This design was run with a modified .lib file in place of the original IHP SG13G2 PDK's. Gate delays, capacitances and power were changed (see the excerpt below), so these are not the results of the original IHP SG13G2. The PDK's .lef, .gds and wire RC files are unchanged.

### src/rtl/tdm_demux_4ch.sv
// Time-division demultiplexer: collects NCH sof-aligned beats into shadow slots and
// publishes the complete frame in parallel, flagging frames cut short by an early sof.
module tdm_demux_4ch #(
    parameter int unsigned WIDTH = 8,
    parameter int unsigned NCH   = 4
) (
    input  logic                 clk,
    input  logic                 rst_n,
    input  logic [WIDTH-1:0]     din,
    input  logic                 din_valid,
    input  logic                 sof,
    output logic [NCH*WIDTH-1:0] dout,
    output logic                 frame_valid,
    output logic                 busy,
    output logic                 sync_err,
    output logic [7:0]           err_cnt
);

    localparam int unsigned CW = (NCH > 1) ? $clog2(NCH) : 1;

    typedef enum logic {
        StHunt,
        StRecv
    } state_e;

    state_e                          r_state;
    logic [CW-1:0]                   r_cnt;
    // Slots 0..NCH-2 only; the last word goes straight from din into dout.
    logic [NCH-2:0][WIDTH-1:0]       r_shadow;
    logic [NCH*WIDTH-1:0]            r_dout;
    logic                            r_frame_valid;
    logic                            r_busy;
    logic                            r_sync_err;
    logic [7:0]                      r_err_cnt;

    logic                            w_last_slot;

    assign w_last_slot = (r_cnt == CW'(NCH - 1));

    always_ff @(posedge clk or negedge rst_n) begin
        if (!rst_n) begin
            r_state       <= StHunt;
            r_cnt         <= '0;
            r_shadow      <= '0;
            r_dout        <= '0;
            r_frame_valid <= 1'b0;
            r_busy        <= 1'b0;
            r_sync_err    <= 1'b0;
            r_err_cnt     <= 8'd0;
        end else begin
            r_frame_valid <= 1'b0;
            r_sync_err    <= 1'b0;
            if (din_valid) begin
                unique case (r_state)
                    StHunt: begin
                        // Words seen before the first sof are dropped silently.
                        if (sof) begin
                            r_shadow[0] <= din;
                            r_cnt       <= CW'(1);
                            r_state     <= StRecv;
                            r_busy      <= 1'b1;
                        end
                    end
                    StRecv: begin
                        if (sof) begin
                            // Early sof: drop the partial frame and restart on this beat.
                            r_sync_err  <= 1'b1;
                            r_err_cnt   <= r_err_cnt + 8'd1;
                            r_shadow[0] <= din;
                            r_cnt       <= CW'(1);
                        end else if (w_last_slot) begin
                            r_dout        <= {din, r_shadow};
                            r_frame_valid <= 1'b1;
                            r_cnt         <= '0;
                            r_state       <= StHunt;
                            r_busy        <= 1'b0;
                        end else begin
                            r_shadow[r_cnt] <= din;
                            r_cnt           <= r_cnt + CW'(1);
                        end
                    end
                    default: begin
                        r_state <= StHunt;
                        r_busy  <= 1'b0;
                    end
                endcase
            end
        end
    end

    assign dout        = r_dout;
    assign frame_valid = r_frame_valid;
    assign busy        = r_busy;
    assign sync_err    = r_sync_err;
    assign err_cnt     = r_err_cnt;

endmodule

### config.mk
export PLATFORM = ihp-sg13g2
export DESIGN_NAME = tdm_demux_4ch
export DESIGN_NICKNAME = d
export VERILOG_FILES = /design/src/rtl/tdm_demux_4ch.sv
export SDC_FILE = /design/constraint.sdc
export NUM_CORES = 1
export LEC_CHECK = 0
export BUFFER_PORTS_ARGS = -buffer_cell sg13g2_buf_2
export CORE_MARGIN = 25
export CORE_UTILIZATION = 49
export CTS_CLUSTER_DIAMETER = 100
export DETAILED_ROUTE_END_ITERATION = 16
export LIB_FILES = /design/modified/sg13g2_stdcell_typ_1p20V_25C.lib
export PLACE_DENSITY = 0.81
export SYNTH_ARGS = -nofsm -noshare
export SYNTH_HDL_FRONTEND = slang
export SYNTH_SLANG_ARGS = --single-unit
### constraint.sdc
create_clock -name clk -period 0.9 [get_ports clk]
set_input_delay 0.045 -clock clk [delete_from_list [all_inputs] [get_ports clk]]
set_output_delay 0.045 -clock clk [all_outputs]
set_load 0.05 [all_outputs]
### ihp-sg13g2_excerpts/config.mk
# From ihp-sg13g2/config.mk (excerpt)
# The design's config.mk overrides what is set with ?=.
export DONT_USE_CELLS += \
sg13g2_lgcp_1 \
sg13g2_sighold \
sg13g2_slgcp_1 \
sg13g2_dfrbp_2
export CORE_MARGIN ?= 17.5
export PLACE_DENSITY ?= 0.65
export MIN_ROUTING_LAYER    ?= Metal2
export MAX_ROUTING_LAYER    ?= Metal5
### ihp-sg13g2_excerpts/tech.lef
# From ihp-sg13g2/lef/sg13g2_tech.lef (excerpt)
LAYER Metal1
  TYPE ROUTING ;
  DIRECTION HORIZONTAL ;
  PITCH 0.42 ;
  WIDTH 0.16 ;
END Metal1
LAYER Metal2
  TYPE ROUTING ;
  DIRECTION VERTICAL ;
  PITCH 0.48 ;
  WIDTH 0.20 ;
END Metal2
LAYER Metal3
  TYPE ROUTING ;
  DIRECTION HORIZONTAL ;
  PITCH 0.42 ;
  WIDTH 0.20 ;
END Metal3
LAYER Metal4
  TYPE ROUTING ;
  DIRECTION VERTICAL ;
  PITCH 0.48 ;
  WIDTH 0.20 ;
END Metal4
LAYER Metal5
  TYPE ROUTING ;
  DIRECTION HORIZONTAL ;
  PITCH 0.42 ;
  WIDTH 0.20 ;
END Metal5
# From ihp-sg13g2/lef/sg13g2_stdcell.lef (excerpt)
SITE CoreSite
  CLASS CORE ;
  SIZE 0.48 BY 3.78 ;
END CoreSite
### ihp-sg13g2_excerpts/setRC.tcl
# From ihp-sg13g2/setRC.tcl (excerpt)
# kohm/um and pF/um, for estimates until the routed wires are extracted.
set_layer_rc -layer Metal2 -resistance 2.53519E-03 -capacitance 1.69121E-04
set_layer_rc -layer Metal3 -resistance 1.54329E-03 -capacitance 1.82832E-04
set_layer_rc -layer Metal4 -resistance 6.31424E-04 -capacitance 1.66454E-04
set_layer_rc -layer Metal5 -resistance 6.84051E-04 -capacitance 8.57431E-05
set_wire_rc -signal -resistance 2.07259E-03 -capacitance 1.73072E-04
set_wire_rc -clock -resistance 2.48603E-03 -capacitance 1.44812E-04
### ihp-sg13g2_excerpts/modified/cells.lib
/* Modified .lib (not the original IHP SG13G2 values) */
/* Excerpt of the modified library that the flow read. It holds, for a selection of cell families,
   the type with the most total area after synthesis of run 1. Some cells of the worst setup path
   after layout of run 1 are included. Some of that path's arcs have their delay table, with only
   the index points near the path's slews and loads. Of an arc's conditions, only those that set its
   delay on the path are kept. Further tables are examples, with their first few index points only.
   Everything else is left out. */
/* /design/modified/sg13g2_stdcell_typ_1p20V_25C.lib (modified) */
library (sg13g2_stdcell_typ_1p20V_25C) {
  delay_model : table_lookup;
  capacitive_load_unit (1,pf);
  leakage_power_unit : "1pW";
  time_unit : "1ns";
  voltage_unit : "1V";
  nom_voltage : 1.2;
  power_lut_template (POWER_7x7ds1) {
    variable_1 : input_transition_time;
    variable_2 : total_output_net_capacitance;
  }
  lu_table_template (TIMING_DELAY_7x7ds1) {
    variable_1 : input_net_transition;
    variable_2 : total_output_net_capacitance;
  }
  power_lut_template (passive_POWER_7x1ds1) {
    variable_1 : input_transition_time;
  }
  cell (sg13g2_a21oi_1) {
    area : 9.072;
    cell_leakage_power : 175.15;
    pin (Y) {
      direction : "output";
      function : "!((A1*A2)+B1)";
      timing () {
        related_pin : "A1";
        timing_sense : negative_unate;
        timing_type : combinational;
        cell_rise (TIMING_DELAY_7x7ds1) {
          index_1 ("0.0186, 0.0966");
          index_2 ("0.001, 0.0234, 0.039");
          values ( \
            "0.0670816, 0.255545, 0.384292", \
            "0.103886, 0.301962, 0.431315" \
          );
        }
      }
    }
    pin (A1) {
      direction : "input";
      capacitance : 0.0022303;
    }
    pin (A2) {
      direction : "input";
      capacitance : 0.00225662;
    }
    pin (B1) {
      direction : "input";
      capacitance : 0.00212993;
    }
  }
  cell (sg13g2_buf_1) {
    area : 7.2576;
    pin (X) {
      direction : "output";
      function : "A";
      timing () {
        related_pin : "A";
        timing_sense : positive_unate;
        timing_type : combinational;
        cell_rise (TIMING_DELAY_7x7ds1) {
          index_1 ("0.0186, 0.0966");
          index_2 ("0.001, 0.0234, 0.039");
          values ( \
            "0.0690843, 0.160288, 0.220858", \
            "0.115334, 0.207427, 0.268096" \
          );
        }
      }
    }
    pin (A) {
      direction : "input";
      capacitance : 0.00174281;
    }
  }
  cell (sg13g2_buf_2) {
    area : 9.072;
    pin (X) {
      direction : "output";
      function : "A";
      timing () {
        related_pin : "A";
        timing_sense : positive_unate;
        timing_type : combinational;
        cell_rise (TIMING_DELAY_7x7ds1) {
          index_1 ("0.174, 0.3294");
          index_2 ("0.001, 0.0468, 0.078");
          values ( \
            "0.163649, 0.264696, 0.325556", \
            "0.212381, 0.319307, 0.379175" \
          );
        }
      }
    }
    pin (A) {
      direction : "input";
      capacitance : 0.00201683;
    }
  }
  cell (sg13g2_buf_8) {
    area : 23.5872;
    cell_leakage_power : 678.836;
    pin (X) {
      direction : "output";
      function : "A";
      internal_power () {
        related_pin : "A";
        rise_power (POWER_7x7ds1) {
          index_1 ("0.0186, 0.0966, 0.174");
          index_2 ("0.001, 0.1872, 0.312");
          values ( \
            "0.0520375, 0.0579889, 0.05829", \
            "0.0510124, 0.0551306, 0.0565545", \
            "0.051653, 0.0542686, 0.0545938" \
          );
        }
      }
    }
    pin (A) {
      direction : "input";
      capacitance : 0.00659565;
    }
  }
  cell (sg13g2_dfrbpq_1) {
    area : 48.9888;
    cell_leakage_power : 801.51;
    pin (Q) {
      direction : "output";
      function : "IQ";
    }
    pin (CLK) {
      direction : "input";
      capacitance : 0.00221574;
      internal_power () {
        rise_power (passive_POWER_7x1ds1) {
          index_1 ("0.0186, 0.0966, 0.174");
          values ( \
            "0.0129248, 0.0124728, 0.0125037" \
          );
        }
      }
    }
    pin (D) {
      direction : "input";
      capacitance : 0.0011357;
    }
    pin (RESET_B) {
      direction : "input";
      capacitance : 0.00406933;
    }
    ff (IQ,IQN) {
      clear : "RESET_B'";
      clocked_on : "CLK";
      next_state : "D";
    }
  }
  cell (sg13g2_dfrbpq_2) {
    area : 50.8032;
    pin (Q) {
      direction : "output";
      function : "IQ";
      timing () {
        related_pin : "CLK";
        timing_sense : non_unate;
        timing_type : rising_edge;
        cell_rise (TIMING_DELAY_7x7ds1) {
          index_1 ("0.0186, 0.0966");
          index_2 ("0.001, 0.0468, 0.078");
          values ( \
            "0.144032, 0.205751, 0.243211", \
            "0.176324, 0.238035, 0.275467" \
          );
        }
      }
    }
    pin (CLK) {
      direction : "input";
      capacitance : 0.00222325;
    }
    pin (D) {
      direction : "input";
      capacitance : 0.00113862;
    }
    pin (RESET_B) {
      direction : "input";
      capacitance : 0.00410458;
    }
    ff (IQ,IQN) {
      clear : "RESET_B'";
      clocked_on : "CLK";
      next_state : "D";
    }
  }
  cell (sg13g2_inv_1) {
    area : 5.4432;
    cell_leakage_power : 68.0435;
    pin (Y) {
      direction : "output";
      function : "!(A)";
      timing () {
        related_pin : "A";
        timing_sense : negative_unate;
        timing_type : combinational;
        cell_rise (TIMING_DELAY_7x7ds1) {
          index_1 ("0.0186, 0.0966, 0.174");
          index_2 ("0.001, 0.0234");
          values ( \
            "0.0238551, 0.0984804", \
            "0.0462067, 0.14776", \
            "0.0573728, 0.186795" \
          );
        }
      }
    }
    pin (A) {
      direction : "input";
      capacitance : 0.00200722;
    }
  }
  cell (sg13g2_mux2_1) {
    area : 18.144;
    cell_leakage_power : 226.632;
    pin (X) {
      direction : "output";
      function : "(!S*A0)+(S*A1)";
      timing () {
        related_pin : "S";
        timing_sense : negative_unate;
        timing_type : combinational;
        when : "(A0 * !A1)";
        cell_fall (TIMING_DELAY_7x7ds1) {
          index_1 ("0.0186, 0.0966, 0.174, 0.3294");
          index_2 ("0.001, 0.0234");
          values ( \
            "0.11643, 0.171935", \
            "0.144473, 0.199917", \
            "0.162343, 0.217689", \
            "0.187977, 0.243401" \
          );
        }
      }
      internal_power () {
        related_pin : "S";
        rise_power (POWER_7x7ds1) {
          index_1 ("0.0186, 0.0966, 0.174");
          index_2 ("0.001, 0.0234, 0.039");
          values ( \
            "0.0100752, 0.0104977, 0.0105282", \
            "0.00997383, 0.0103749, 0.0104397", \
            "0.0099392, 0.0102617, 0.01033" \
          );
        }
      }
    }
    pin (A0) {
      direction : "input";
      capacitance : 0.00275274;
    }
    pin (A1) {
      direction : "input";
      capacitance : 0.00285576;
    }
    pin (S) {
      direction : "input";
      capacitance : 0.00499981;
    }
  }
  cell (sg13g2_nand3_1) {
    area : 9.072;
    cell_leakage_power : 88.0566;
    pin (Y) {
      direction : "output";
      function : "!(A*B*C)";
      timing () {
        related_pin : "A";
        timing_sense : negative_unate;
        timing_type : combinational;
        cell_rise (TIMING_DELAY_7x7ds1) {
          index_1 ("0.0186, 0.0966, 0.174");
          index_2 ("0.001, 0.0234, 0.039");
          values ( \
            "0.0240815, 0.084024, 0.124668", \
            "0.0463365, 0.124426, 0.166377", \
            "0.0573799, 0.156532, 0.203317" \
          );
        }
      }
    }
    pin (A) {
      direction : "input";
      capacitance : 0.00290857;
    }
    pin (B) {
      direction : "input";
      capacitance : 0.00303958;
    }
    pin (C) {
      direction : "input";
      capacitance : 0.00300896;
    }
  }
  cell (sg13g2_nor3_1) {
    area : 9.072;
    cell_leakage_power : 102.691;
    pin (Y) {
      direction : "output";
      function : "!(A+B+C)";
    }
    pin (A) {
      direction : "input";
      capacitance : 0.00252922;
    }
    pin (B) {
      direction : "input";
      capacitance : 0.0025387;
    }
    pin (C) {
      direction : "input";
      capacitance : 0.00243496;
    }
  }
  cell (sg13g2_nor3_2) {
    area : 16.3296;
    pin (Y) {
      direction : "output";
      function : "!(A+B+C)";
      timing () {
        related_pin : "C";
        timing_sense : negative_unate;
        timing_type : combinational;
        cell_fall (TIMING_DELAY_7x7ds1) {
          index_1 ("0.0186, 0.0966, 0.174");
          index_2 ("0.001, 0.0468");
          values ( \
            "0.0344078, 0.117811", \
            "0.0681231, 0.190694", \
            "0.0853932, 0.245229" \
          );
        }
      }
    }
    pin (A) {
      direction : "input";
      capacitance : 0.00483814;
    }
    pin (B) {
      direction : "input";
      capacitance : 0.00483151;
    }
    pin (C) {
      direction : "input";
      capacitance : 0.00468035;
    }
  }
  cell (sg13g2_o21ai_1) {
    area : 9.072;
    cell_leakage_power : 179.829;
    pin (Y) {
      direction : "output";
      function : "!((A1+A2)*B1)";
      timing () {
        related_pin : "A2";
        timing_sense : negative_unate;
        timing_type : combinational;
        cell_rise (TIMING_DELAY_7x7ds1) {
          index_1 ("0.0186, 0.0966, 0.174");
          index_2 ("0.001, 0.0234, 0.039");
          values ( \
            "0.0736896, 0.272619, 0.407907", \
            "0.110751, 0.31751, 0.453242", \
            "0.136763, 0.361362, 0.497646" \
          );
        }
      }
    }
    pin (A1) {
      direction : "input";
      capacitance : 0.0023938;
    }
    pin (A2) {
      direction : "input";
      capacitance : 0.00237183;
    }
    pin (B1) {
      direction : "input";
      capacitance : 0.00227884;
    }
  }
  cell (sg13g2_or4_1) {
    area : 14.5152;
    cell_leakage_power : 117.904;
    pin (X) {
      direction : "output";
      function : "(A+B+C+D)";
      timing () {
        related_pin : "A";
        timing_sense : positive_unate;
        timing_type : combinational;
        cell_rise (TIMING_DELAY_7x7ds1) {
          index_1 ("0.0186, 0.0966, 0.174");
          index_2 ("0.001, 0.0234, 0.039");
          values ( \
            "0.109431, 0.222249, 0.293829", \
            "0.179221, 0.291791, 0.363395", \
            "0.227446, 0.342018, 0.413361" \
          );
        }
      }
    }
    pin (A) {
      direction : "input";
      capacitance : 0.00175974;
    }
    pin (B) {
      direction : "input";
      capacitance : 0.00169806;
    }
    pin (C) {
      direction : "input";
      capacitance : 0.00167579;
    }
    pin (D) {
      direction : "input";
      capacitance : 0.00161996;
    }
  }
  cell (sg13g2_xnor2_1) {
    area : 14.5152;
    cell_leakage_power : 223.982;
    pin (Y) {
      direction : "output";
      function : "!(A^B)";
      timing () {
        related_pin : "A";
        timing_sense : non_unate;
        timing_type : combinational;
        cell_rise (TIMING_DELAY_7x7ds1) {
          index_1 ("0.0186, 0.0966, 0.174");
          index_2 ("0.001, 0.0234");
          values ( \
            "0.0647314, 0.221834", \
            "0.097506, 0.260114", \
            "0.117866, 0.293177" \
          );
        }
      }
    }
    pin (A) {
      direction : "input";
      capacitance : 0.00432878;
    }
    pin (B) {
      direction : "input";
      capacitance : 0.003918;
    }
  }
}
Results with the modified .lib:
[Cells and area after synthesis of run 1, for the excerpt's cell types]
Cells by type
  dfrbpq_1: count 70, area 3429.2 um^2
  mux2_1: count 56, area 1016.1 um^2
  buf_8: count 6, area 141.5 um^2
  xnor2_1: count 5, area 72.6 um^2
  nand3_1: count 5, area 45.4 um^2
  o21ai_1: count 4, area 36.3 um^2
  a21oi_1: count 3, area 27.2 um^2
  buf_2: count 3, area 27.2 um^2
  nor3_1: count 3, area 27.2 um^2
  inv_1: count 4, area 21.8 um^2
  nor3_2: count 1, area 16.3 um^2
  or4_1: count 1, area 14.5 um^2
  other types (9): count 16, area 165.0 um^2
  total: count 177, area 5040.3 um^2

[Cell delays on the worst setup path of the routed design of run 1]
Extracted parasitics: loads include the wires, and delays are computed at the effective capacitance, not at the whole load.
Start of the path
  kind: reg-to-reg
  launch clock arrival: 0.4316 ns
Arcs
  dfrbpq_2: timing arc CLK->Q, edges rise->rise, input wire delay 0.0000 ns, slew at the input 0.0452 ns, load capacitance 0.0129 pF, cell delay 0.1710 ns
  buf_1: timing arc A->X, edges rise->rise, input wire delay 0.0001 ns, slew at the input 0.0342 ns, load capacitance 0.0057 pF, cell delay 0.0975 ns
  nor3_2: timing arc C->Y, edges rise->fall, input wire delay 0.0000 ns, slew at the input 0.0457 ns, load capacitance 0.0039 pF, cell delay 0.0522 ns
  o21ai_1: timing arc A2->Y, edges fall->rise, input wire delay 0.0000 ns, slew at the input 0.0413 ns, load capacitance 0.0165 pF, cell delay 0.2240 ns
  buf_2: timing arc A->X, edges rise->rise, input wire delay 0.0001 ns, slew at the input 0.2417 ns, load capacitance 0.0304 pF, cell delay 0.2512 ns
  mux2_1: timing arc S->X, edges rise->fall, input wire delay 0.0002 ns, slew at the input 0.1061 ns, load capacitance 0.0014 pF, cell delay 0.1477 ns
At the end point
  arrival: 1.3757 ns
  data required time: 1.2359 ns
  setup slack: -0.1398 ns

Results with the modified .lib:
==> results of run 1 <==
==> layout by cell type (no fill, tap or decap) <==
master and instances:
sg13g2_nand2_2 1, sg13g2_or4_1 1, sg13g2_nand2_1 4, sg13g2_dfrbpq_2 7, sg13g2_buf_1 34, sg13g2_nand3_1 5
sg13g2_nor3_1 1, sg13g2_inv_1 2, sg13g2_nor2_2 2, sg13g2_nor3_2 3, sg13g2_a21oi_2 1, sg13g2_xor2_1 3
sg13g2_xnor2_1 5, sg13g2_o21ai_1 4, sg13g2_buf_16 1, sg13g2_nor4_2 1, sg13g2_a22oi_1 2, sg13g2_buf_8 40
sg13g2_buf_2 35, sg13g2_dlygate4sd3_1 12, sg13g2_inv_4 3, sg13g2_nand4_1 1, sg13g2_a21oi_1 2, sg13g2_dfrbpq_1 63
sg13g2_buf_4 27, sg13g2_mux2_1 56, sg13g2_a21o_1 1
==> worst reg2reg max path, stage by stage (launching register included) <==
cell and delay (ns):
sg13g2_dfrbpq_2 0.17, sg13g2_buf_1 0.10, sg13g2_nor3_2 0.05, sg13g2_o21ai_1 0.22, sg13g2_buf_2 0.25, sg13g2_mux2_1 0.15
==> power by group through the flow <==
stage               registers [W]  clock network, W  logic (W)
floorplan                 0.00861                 0    0.00103
global placement          0.00741                 0    0.00335
detailed placement        0.00744                 0    0.00340
CTS                       0.00739           0.00303    0.00369
global route              0.00760           0.00321    0.00476
finish                    0.00748           0.00301    0.00455
==> worst max-delay path by stage <==
| stage | endpoint | slack [ns] | depth (start not counted) |
|---|---|---|---|
| 2_1_floorplan | r_shadow[0] | -0.009 | 5 |
| 3_3_place_gp | r_shadow[1] | -0.17 | 5 |
| 4_1_cts | r_shadow[1] | -0.14 | 5 |
| 3_5_place_dp | r_shadow[1] | -0.20 | 5 |
| 5_1_grt | r_shadow[0] | -0.22 | 5 |
| 6_report | r_shadow[2] | -0.14 | 5 |
==> cells in the mapped netlist, drive strengths merged <==
master / n
inv: 5
nor2: 2
nor3: 4
a21oi: 3
buf: 9
xor2: 3
nor4: 1
xnor2: 5
a22oi: 2
o21ai: 4
dfrbpq: 70
nand2: 5
a21o: 1
or4: 1
nand3: 5
mux2: 56
nand4: 1
==> per-stage QoR <==
| stage | TNS, ns | total power (W) | setup slack [ns] | area (um^2) |
|---|---|---|---|---|
| 6_report | -5.49 | 0.0150 | -0.140 | 7070 |
| 5_1_grt | -9.07 | 0.0156 | -0.216 | 7070 |
| 4_1_cts | -4.44 | 0.0141 | -0.142 | 6610 |
| 3_5_place_dp | -8.59 | 0.0108 | -0.200 | 5710 |
| 3_3_place_gp | -5.93 | 0.0108 | -0.172 | 5710 |
| 2_1_floorplan | -0.0758 | 0.00965 | -0.00912 | 5070 |
==> final cells by class <==
class / count / share of cell area (%)
sequential: 70 / 48.7
timing repair buffer: 117 / 22.9
multi-input combinational: 93 / 20.5
clock buffer: 32 / 7.34
inverter: 5 / 0.616
==> routing by layer <==
layer	GRT usage (%)	wire length, um
Metal4	0	168
Metal2	13.1	5120
Metal3	8.86	4160
Metal5	0	0
==> repair_timing <==
| item | in CTS | in global routing |
|---|---|---|
| hold endpoints to repair | 38 | 6 |
| pin swaps | 6 | 8 |
| setup buffers | 6 | 6 |
| setup endpoints to repair | 67 | 106 |
| gates resized for setup | 25 | 76 |
| hold buffers | 11 | 1 |
==> flip-flops by register name (all words and copies together) (netlist names) <==
name,count
dout,32
err_cnt,8
busy,1
frame_valid,1
sync_err,1
r_state,1
r_shadow,24
r_cnt,2
==> logic make-up after synthesis <==
group / after synthesis / share of synthesized area [%]
flops: 70 / 68.0
mux: 56 / 20.2
simple gates: 19 / 3.56
buf+inv: 14 / 4.00
compound gates: 10 / 1.94
xor+xnor: 8 / 2.30
==> run summary, run 1 <==
The flow ran to the end, but the final reports show violations. The checks that failed: hold timing, fanout limit, setup timing. The cell count after synthesis came out at 177.

The number of input and output port buffers inserted came out at 54. The total number of placement rows is 26. The detail route stage leaves a number of antenna-violating nets equal to 0.

In this run the power density over the cells is 2130 nW/um^2. The number of clock buffers inserted by TritonCTS is 17. The clock arrives with 0.00626 ns of skew. The path with the worst hold slack has its endpoint at err_cnt[1].

The fraction of layout instances using a drive strength above 1 came out at 38.2%. The DRC violations left came out at 0. The number of pins exceeding their max-slew limit in the final report is 0.

The post-synthesis instance area came out at 5040 um^2. Of all cell types, the one taking the most synthesized area is sg13g2_dfrbpq_1. The count of inserted tapcells is 0.

The chip width came out at 151 um. The library cell used as clock root buffer is sg13g2_buf_4. The count of cells along the worst register-to-register path came out at 5. The relative max-transition margin is 89.7%. The count of synthesis-stage warnings from yosys is 1. The final standard cell utilization of the core is 71.4%. Counting along the longest clock path gives a buffer depth of 2.

After detailed routing, the average wire length per cell comes to 29.8 um. The worst setup path is captured at a flip-flop. Counting distinct cell types in the post-synthesis netlist gives 21. The worst hold path begins at din_valid. The flop-to-flop setup slack came out at -0.14 ns. The clock network latency to the later pin of the worst-skew pair is 0.44 ns. The share of synthesized area in the top cell type comes to 68.0%.

The ratio of routed vias to standard cells is 5.77. The first-pass GRT wire length is 13500 um. In this run the critical register-to-register path is launched from r_cnt[1]. The class of the most critical setup path is flip-flop to flip-flop. The setup violation total in the final timing report came out at 60. Yosys attributes the largest share of cell area to sg13g2_dfrbpq_1 (68%), sg13g2_mux2_1 (20%), sg13g2_buf_8 (2.8%).

The largest individual stage delay along the critical path comes from the cell sg13g2_buf_2. Static timing analysis puts the maximum clock frequency at 0.962 GHz. The static power due to leakage is 254 nW.

The number of nets in the layout came out at 316. The initial standard-cell utilization of the core is 50.9%. The clock network burns 20.0% of the power.

The non-filler instance count after layout came out at 317. The multi-input combinational cells in the finished layout cover a total of 1450 um^2. The share of the clock period used by the worst path after layout came out at 116%. The critical path buffer and inverter count came out at 2. The number of nets in the synthesized netlist came out at 189. STA puts the critical path data required time at 1.24 ns. The count of H-tree levels built during CTS came out at 4. The die height is 151 um. Including well taps, the total number of placed cells is 264. The startpoint kind of the worst setup timing path is a flip-flop. After the first detailed-routing iteration, the DRC count stood at 73. The worst setup slack after layout came out at -0.140 ns. The largest driver fanout on the critical path is 4. The max-fanout violation count is 1.

The count of pins on the block boundary came out at 55. Clock tree synthesis found a total of 70 sinks. The total die area came out at 22900 um^2. Registers take 3440 um^2. Final hold analysis gives a worst-case slack of -0.0351 ns. The synthesis-stage register bit count is 70.

The final number of hold-violating endpoints came to 1. Max-cap violations in this run came to 0. In this design, the stage delay of the slowest critical-path cell is 0.25 ns. The average instance area after synthesis came out at 28.5 um^2. The number of global-route vias before repair is 1958. The cell depth of the worst min-delay path came out at 3. The analysis attributes to net switching a power of 0.00322 W. The length of the first detailed-routing pass in iterations is 4.

The filler cell count came out at 390. In this run switching power makes up 21.4% of total power. In this design, the largest share of critical-path delay is due to buffers and inverters. Setup repair after global routing could not meet its margin everywhere.

The final critical delay including setup and external delays came out at 1.04 ns. The placeable core area came out at 9910 um^2. In this run the critical register-to-register path is captured at r_shadow[2]. The CTS clock-pin slew for the worst setup and hold paths is 0.05 ns. The aggregate global-route resource usage is 5.38%. The arrival time of the worst setup path is 1.38 ns. The maximum ir drop on the vdd rail is 0.0165 V. The type of the tightest min-delay check is primary input to flip-flop. Tracing the worst setup path back leads to its startpoint at r_cnt[1]. The congestion estimate from routability-driven global placement came to 0.503. The share of total power dissipated in sequential elements is 49.8%. Combinational logic is responsible for 30.2% of the overall power. The largest net degree at the start of global routing is 17. The detailed placement HPWL is 6390 um. The number of antenna violations at the first check in global routing came to 0. Summed over all layers, the routed wires come to 9460 um.

The actual transition at the worst max-transition pin is 0.257 ns. The clock tree from TritonCTS is done. The proportion of synthesized chip area in sequential cells came out at 68.0%.

The internal power summed over all cells is 0.0118 W. The signal on the critical path passes through buf_1 -> nor3_2 -> o21ai_1 -> buf_2 -> mux2_1. For this run the aggregate overflow at the end of global routing stands at 0. The diode insertion count for antenna repair came out at 0. The total via count in the routed design is 1828. The layout-stage area growth over the synthesis result is 40.4%.
Note: power is estimated with default switching activity, not from simulation.
==> run 2, diff against run 1 <==
--- a/config.mk
+++ b/config.mk
@@ -12,6 +12,7 @@
 export DETAILED_ROUTE_END_ITERATION = 16
 export LIB_FILES = /design/modified/sg13g2_stdcell_typ_1p20V_25C.lib
 export PLACE_DENSITY = 0.81
+export RECOVER_POWER = 100
 export SYNTH_ARGS = -nofsm -noshare
 export SYNTH_HDL_FRONTEND = slang
 export SYNTH_SLANG_ARGS = --single-unit
Results with the modified .lib:
==> run summary, run 2 (synthesis gave the netlist of run 1 again) <==
The number of antenna violations at the first check in global routing came out at 0. The number of nets in the layout is 316. The number of clock buffers inserted by TritonCTS is 17. The total die area is 22900 um^2.

The number of buffers and inverters on the critical path is 4. The final hold slack came out at -0.0394 ns. The cell count after placement is 264. The relative contribution of sequential cells to total power is 49.8%. OpenSTA, run right after detailed placement, puts the worst setup slack at -0.200 ns. The wire length on Metal4 came out at 165 um.

The number of global-route vias before repair came out at 1958. The internal power summed over all cells is 0.0118 W. The relative max-transition margin is 89.5%. The signal on the critical path passes through dlygate4sd3_1 -> buf_1 -> buf_1 -> buf_2.

The setup check on the worst reg-to-reg path leaves a slack of -0.14 ns. The diode insertion count for antenna repair is 0. The maximum ir drop on the vdd rail is 0.0165 V. The topmost layer with routed signal wires is Metal4. STA classifies the critical path endpoint as an async pin. Global routing used 5.38% of the available tracks. The count of inserted tapcells is 0.

The number of pins exceeding their max-slew limit in the final report is 0. The actual transition at the worst max-transition pin came out at 0.263 ns. The critical path runs through a total of 4 cells. The violation count after the first detailed-routing iteration is 72.

The worst setup slack after layout came out at -0.140 ns. The first-pass GRT wire length is 13500 um. The worst setup path is launched from a primary input.

The terminus of the critical flop-to-flop path is r_shadow[2]. For this block, wires on Metal2 add up to 5110 um. The CTS clock-pin slew for the worst setup and hold paths came out at 0.05 ns. The initial standard-cell utilization of the core came out at 50.9%.

The ratio of routed vias to standard cells came out at 5.76. The most used cell along the critical path is sg13g2_buf_1. For this run the aggregate overflow at the end of global routing stands at 0. After detailed routing, the Metal3 layer carries 4180 um of wire. The non-filler instance count after layout came out at 317.

Timing would allow up to 0.962 GHz. The arrival time of the worst setup path is 1.34 ns. After filler insertion, the fill cell instance count of the layout stands at 394.

The final standard cell utilization of the core is 71.3%. The power per cell area came out at 2130 nW/um^2. The tool flagged a number of max-cap violations equal to 0. The data required time at the worst endpoint is 1.20 ns. The aggregate routed wire length is 9450 um.

The total negative slack came out at -7.29 ns. The count of H-tree levels built during CTS came out at 4. The setup violation total in the final timing report came out at 91. In this run switching power makes up 21.4% of total power. The last weighted congestion value of the routability-driven placer is 0.503. The register with the most flip-flops in the layout has 32 of them.

By startpoint and endpoint, the worst setup path is classified as primary input to async pin. The number of buffers between clock root and the deepest sink is 2. The number of input and output port buffers inserted came out at 54. The average routed wire per standard cell is 29.8 um. The detailed placement HPWL is 6390 um. Summed over all cells, the static leakage comes to 253 nW.

The final reports fail on hold timing, fanout limit, setup timing. The flow ran to the end, but the final reports show violations. The slowest stage of the critical path belongs to the cell sg13g2_dlygate4sd3_1. The share of power burned in combinational logic came out at 30.2%.

The completed layout was analyzed and its total power is 0.0150 W. The startpoint identified for the worst register-to-register timing path is r_cnt[1]. The total via count in the routed design came out at 1826. The largest net degree at the start of global routing came out at 17.

The top cell types in the final layout, fill and taps aside, are sg13g2_dfrbpq_1 (63), sg13g2_mux2_1 (56), sg13g2_buf_8 (40). The final number of hold-violating endpoints is 1. The remaining antenna violation count after routing came out at 0. The timing startpoint of the critical path is rst_n.

The type of the tightest min-delay check is primary input to flip-flop. Across the routed clock network, the largest skew measured is 0.00622 ns. The largest driver fanout on the critical path came out at 8. Of the cells placed in the final design, the portion with a size suffix greater than 1 is 36.9%. The final critical delay including setup and external delays is 1.04 ns. The number of sinks on the clock net is 70.

The most critical setup path has its endpoint at dout[6]. The length of the first detailed-routing pass in iterations is 4. TritonCTS built the clock tree.

The clock group share of total power came out at 20.0%. The kind of cell adding the most delay to the critical path is buffers and inverters. During I/O placement, the number of pins put on the boundary was 55. The placeable core area came out at 9910 um^2.

The share of the clock period used by the worst path after layout is 116%. After detailed routing, the number of remaining DRC violations is 0. The cell sitting at the root of the clock tree is a sg13g2_buf_4. The chip width is 151 um.

The total number of placement rows came out at 26. The floorplan step set the die height to 151 um. From synthesis to final layout, the design area changed by 40.2%. The max-fanout violation count was 1.

The leading cell type in the layout, fill and taps excluded is sg13g2_dfrbpq_1. Setup repair after global routing could not meet its margin everywhere. The count of cells along the worst register-to-register path came out at 5. The switching power came out at 0.00322 W.

In this design, the stage delay of the slowest critical-path cell is 0.48 ns. For the worst-skew pair, the clock arrives at the later sink with an insertion delay of 0.44 ns.
==> run 2: metrics by stage <==
stage	instance area, um^2	hold WS [ns]
after CTS	6610	-0.182
after global placement	5710	0.244
after global routing	7070	-0.0376
final	7070	-0.0394
after detailed placement	5710	0.252
after floorplan	5070	0.128
==> run 2: layout make-up <==
class	instances	area (um^2)	share of cell area, %
Sequential cell	70	3440	48.7
Timing Repair Buffer	117	1610	22.8
Multi-Input combinational cell	93	1450	20.5
Clock buffer	32	519	7.34
Inverter	5	43.5	0.616
==> run 2: power groups by stage <==
stage	Combinational (W)	Sequential, W	Clock, W
2_1_floorplan	0.00103	0.00861	0
3_3_place_gp	0.00335	0.00741	0
3_5_place_dp	0.00340	0.00744	0
4_1_cts	0.00369	0.00739	0.00303
5_1_grt	0.00475	0.00760	0.00321
6_report	0.00454	0.00748	0.00301
==> run 2: what timing repair did <==
item / 4_1_cts / 5_1_grt
setup endpoints to repair: 67 / 106
endpoints found under the hold margin: 38 / 6
hold buffers: 11 / 1
pin swaps: 6 / 8
setup buffers: 6 / 6
resized for setup: 25 / 76
==> run 2: metal layers <==
layer | global-route usage (%) | vias up
Metal5 | 0 | -
Metal4 | 0 | 0
Metal3 | 8.86 | 31
Metal2 | 13.1 | 846
Metal1 | - | 949
==> run 2: worst register-to-register path, stage by stage, from the launching register on <==
cell and delay, ns:
sg13g2_dfrbpq_2 0.17, sg13g2_buf_1 0.10, sg13g2_nor3_2 0.05, sg13g2_o21ai_1 0.22, sg13g2_buf_2 0.25, sg13g2_mux2_1 0.15
==> run 2: worst min-delay path by stage <==
stage / from / cells past startpoint / end
2_1_floorplan: rst_n / 0 / busy
3_3_place_gp: err_cnt[7] / 1 / err_cnt[7]
3_5_place_dp: err_cnt[7] / 1 / err_cnt[7]
4_1_cts: din[1] / 2 / dout[25]
5_1_grt: din_valid / 3 / err_cnt[1]
6_report: din_valid / 3 / err_cnt[1]
==> run 3, diff against run 2 <==
--- a/config.mk
+++ b/config.mk
@@ -5,6 +5,7 @@
 export SDC_FILE = /design/constraint.sdc
 export NUM_CORES = 1
 export LEC_CHECK = 0
+export ABC_AREA = 1
 export BUFFER_PORTS_ARGS = -buffer_cell sg13g2_buf_2
 export CORE_MARGIN = 25
 export CORE_UTILIZATION = 49
Results with the modified .lib:
==> run summary, run 3 <==
After filler insertion, the fill cell instance count of the layout stands at 350. The fmax came out at 0.949 GHz. The delay of the slowest cell on the worst path is 0.18 ns.

Detailed routing inserted a total of 2306 vias. The area growth from synthesis to layout is 44.1%. The XOR/XNOR share of the synthesized area came out at 1.69%. The internal power summed over all cells is 0.0104 W.

The fraction of power spent switching nets came out at 20.5%. The footprint of the multi-input gates is 1410 um^2. After detailed routing, the average wire length per cell comes to 28.9 um. Among all cell types in the netlist, the one instantiated most often is sg13g2_dfrbpq_1. The synthesized-area fraction occupied by ao, oa, aoi and oai cells is 7.21%. In the routed layout, each cell is associated on average with a via count of 5.90. The startpoint identified for the worst hold timing path is din[3].

The number of nets handed over by synthesis was 251. The actual transition at the worst max-transition pin came out at 0.257 ns. The largest driver fanout on the critical path came out at 6. The total overflow left after global routing is 0. The core region is 10000 um^2. The startpoint identified for the worst register-to-register timing path is r_state. The library cell used as clock root buffer is sg13g2_buf_4. The total die area came out at 23300 um^2. The worst slack at placement is -0.0833 ns. After synthesis, the largest family of logic cells by area is simple AND/OR/NAND/NOR gates.

Of the synthesized area, sequential elements account for 66.5%. The floorplan step set the die width to 153 um. The detailed router finished its first iteration with 164 violations. The worst path uses 117% of the clock period. The congestion estimate from routability-driven global placement came to 0.490. The number of max-cap violations is 0. STA classifies the critical path endpoint as a flip-flop. After synthesis, the share of cell area in mux cells is 8.44%.

In this run the core area contains 26 standard-cell rows. The clock group share of total power came out at 22.5%. For this design, the sink count on the clock tree is 70. The die height is 153 um. Counting every instance in the synthesized netlist gives 239. The clock passes through at most 2 buffers. The relative max-transition margin is 89.7%. In this run, post-CTS hold repair placed 9 buffers. The power per cell area is 1750 nW/um^2. The most used cell along the critical path is sg13g2_nand2_2. The count of synthesis-stage warnings from yosys came out at 1.

The wire-length estimate of the detail-placed layout is 7110 um. The startpoint kind of the worst setup timing path is a flip-flop. The design draws 0.0130 W. The final layout contains 395 nets.

The final hold slack came out at -0.00837 ns. The number of global-route vias before repair came out at 2231. Setup violations remaining at the end of the flow were counted as 81. The arrival time of the worst setup path came out at 1.35 ns. The post-synthesis instance area came out at 5160 um^2. The worst-case IR drop observed on VDD is 0.0171 V.

The checks that failed: hold timing, fanout limit, setup timing. The type of the tightest min-delay check is primary input to flip-flop. The diode insertion count for antenna repair is 0. The largest net degree at the start of global routing is 17. The count of H-tree levels built during CTS came out at 4. Of all cell types, the one taking the most synthesized area is sg13g2_dfrbpq_1. The count of pins on the block boundary is 55.

Global routing consumed, over all layers together, 5.97% of the routing resources. The share of synthesized area in the top cell type comes to 66.5%. The post-synthesis share of cell area spent on and, or, nand and nor gates is 9.68%. The final critical delay including setup and external delays came out at 1.05 ns.

The switching power is 0.00267 W. The max-fanout violation count is 1. After synthesis the netlist holds a flip-flop and latch count of 70. Tracing the worst setup path back leads to its startpoint at r_state.

The largest individual stage delay along the critical path comes from the cell sg13g2_dfrbpq_2. The number of pins exceeding their max-slew limit in the final report is 0. The data required time at the worst endpoint came out at 1.19 ns. The number of antenna violations at the first check in global routing is 0. By area the synthesized netlist is led by sg13g2_dfrbpq_1 (67%), sg13g2_mux2_1 (8.4%), sg13g2_o21ai_1 (7.2%). The count of inserted tapcells came out at 0. The final number of hold-violating endpoints is 1. The share of power burned in combinational logic is 23.9%. The critical path is of the flip-flop to flip-flop type.

The static power due to leakage is 250 nW. In the synthesized netlist, the cells that appear most often are sg13g2_dfrbpq_1 (70), sg13g2_nand2_1 (48), sg13g2_o21ai_1 (41), sg13g2_mux2_1 (24), sg13g2_inv_1 (20). Cells with a size suffix above 1 make up 34.0% of the layout. The flow ran to the end, but the final reports show violations.

The number of clock buffers inserted by TritonCTS came out at 17. The register with the most flip-flops in the layout has 32 of them. Counting cells, the worst reg-to-reg path comes to 8. Walking the worst path, the cells encountered are nand2_2 -> inv_4 -> nand2_2 -> inv_4 -> nand2_2 -> buf_8 -> buf_8 -> o21ai_1.

The remaining antenna violation count after routing is 0. The library cell used most frequently in the layout, excluding fill and tap cells, is sg13g2_dfrbpq_1. Sequential cells account for 53.6% of the total power. The unique cell type count in the Yosys netlist came out at 16.

The worst setup slack after layout came out at -0.154 ns. The aggregate routed wire length came out at 11300 um. The most instantiated flip-flop cell in the synthesis netlist is sg13g2_dfrbpq_1. TritonCTS built the clock tree.

Registers take 3440 um^2. The clock network latency to the later pin of the worst-skew pair came out at 0.43 ns. The number of input and output port buffers inserted came out at 54. The average instance area after synthesis is 21.6 um^2. The first-pass GRT wire length is 15300 um. The DRC violations left came out at 0. For the final database, setup skew stands at 0.00349 ns.

The cell depth of the worst min-delay path is 3. The CTS clock-pin slew for the worst setup and hold paths is 0.05 ns. Setup repair after global routing could not meet its margin everywhere.

The initial standard-cell utilization of the core came out at 51.6%. The first detailed-routing pass took 5 iterations. In the layout the commonest cells are sg13g2_dfrbpq_1 (62), sg13g2_buf_8 (51), sg13g2_nand2_1 (44).
run 3: changes by cell type after synthesis, moves of 5 or more:
cell            delta
sg13g2_buf_4       +5
sg13g2_inv_1      +16
sg13g2_mux2_1     -32
sg13g2_nand2_1    +43
sg13g2_o21ai_1    +37
run 3: power groups by stage:
| stage | Clock (W) | Combinational [W] | Sequential, W |
|---|---|---|---|
| 2_1_floorplan | 0 | 0.000616 | 0.00773 |
| 3_3_place_gp | 0 | 0.00226 | 0.00692 |
| 3_5_place_dp | 0 | 0.00230 | 0.00695 |
| 4_1_cts | 0.00294 | 0.00255 | 0.00690 |
| 5_1_grt | 0.00312 | 0.00329 | 0.00707 |
| 6_report | 0.00293 | 0.00312 | 0.00698 |
run 3: kinds of logic (layout without fill, tap and decap cells):
| group | after synthesis | after routing |
|---|---|---|
| xor gates and xnor gates | 6 | 6 |
| and+or+nand+nor | 63 | 63 |
| DFF | 70 | 70 |
| buffers and inverters | 35 | 187 |
| AOI/OAI and AO/OA | 41 | 41 |
| muxes | 24 | 24 |
run 3: critical path, delay by kind of cell (launching register included):
family	cells	cell delay [ns]
buffers and inverters	4	0.35
DFF	1	0.18
AOI/OAI and AO/OA	1	0.17
and+or+nand+nor	3	0.20
run 3: worst paths after layout:
check                               end  slack (ns)
max in group asynchronous      dout[16]       -0.08
min in group asynchronous      dout[25]        0.42
hold / removal             r_shadow[19]      -0.008
setup reg to reg               dout[24]       -0.15
hold reg to reg                 dout[6]        0.27
setup / recovery               dout[24]       -0.15
run 3: what timing repair did:
action,in CTS,in global routing
setup buffers,4,15
endpoints found under the hold margin,40,5
setup endpoints to repair,45,110
pin swaps,5,9
resized for setup,29,87
run 3: layout make-up:
cell class	instances	share of cell area (%)
clock buffers	27	6.50
inverters	24	2.13
multi-input cells	134	19.0
flip-flops and latches	70	46.4
repair buffers	136	26.1
run 3: metal layers:
metal	wire length (um)	global-route usage [%]	share of wire, %	vias to the layer above
Metal5	15	0	0.13	-
Metal1	-	-	-	1143
Metal3	4490	8.85	40	88
Metal2	6100	15.4	54	1072
Metal4	684	0.442	6.1	3
run 3: metrics by stage:
stage	cell area, um^2	TNS [ns]	utilization (%)	instances
floorplan	5160	0	-	239
global placement	5880	-0.185	58.8	336
detailed placement	5880	-1.16	58.8	336
CTS	6730	-0.723	67.3	376
global route	7430	-8.55	74.3	391
finish	7430	-4.93	74.3	391
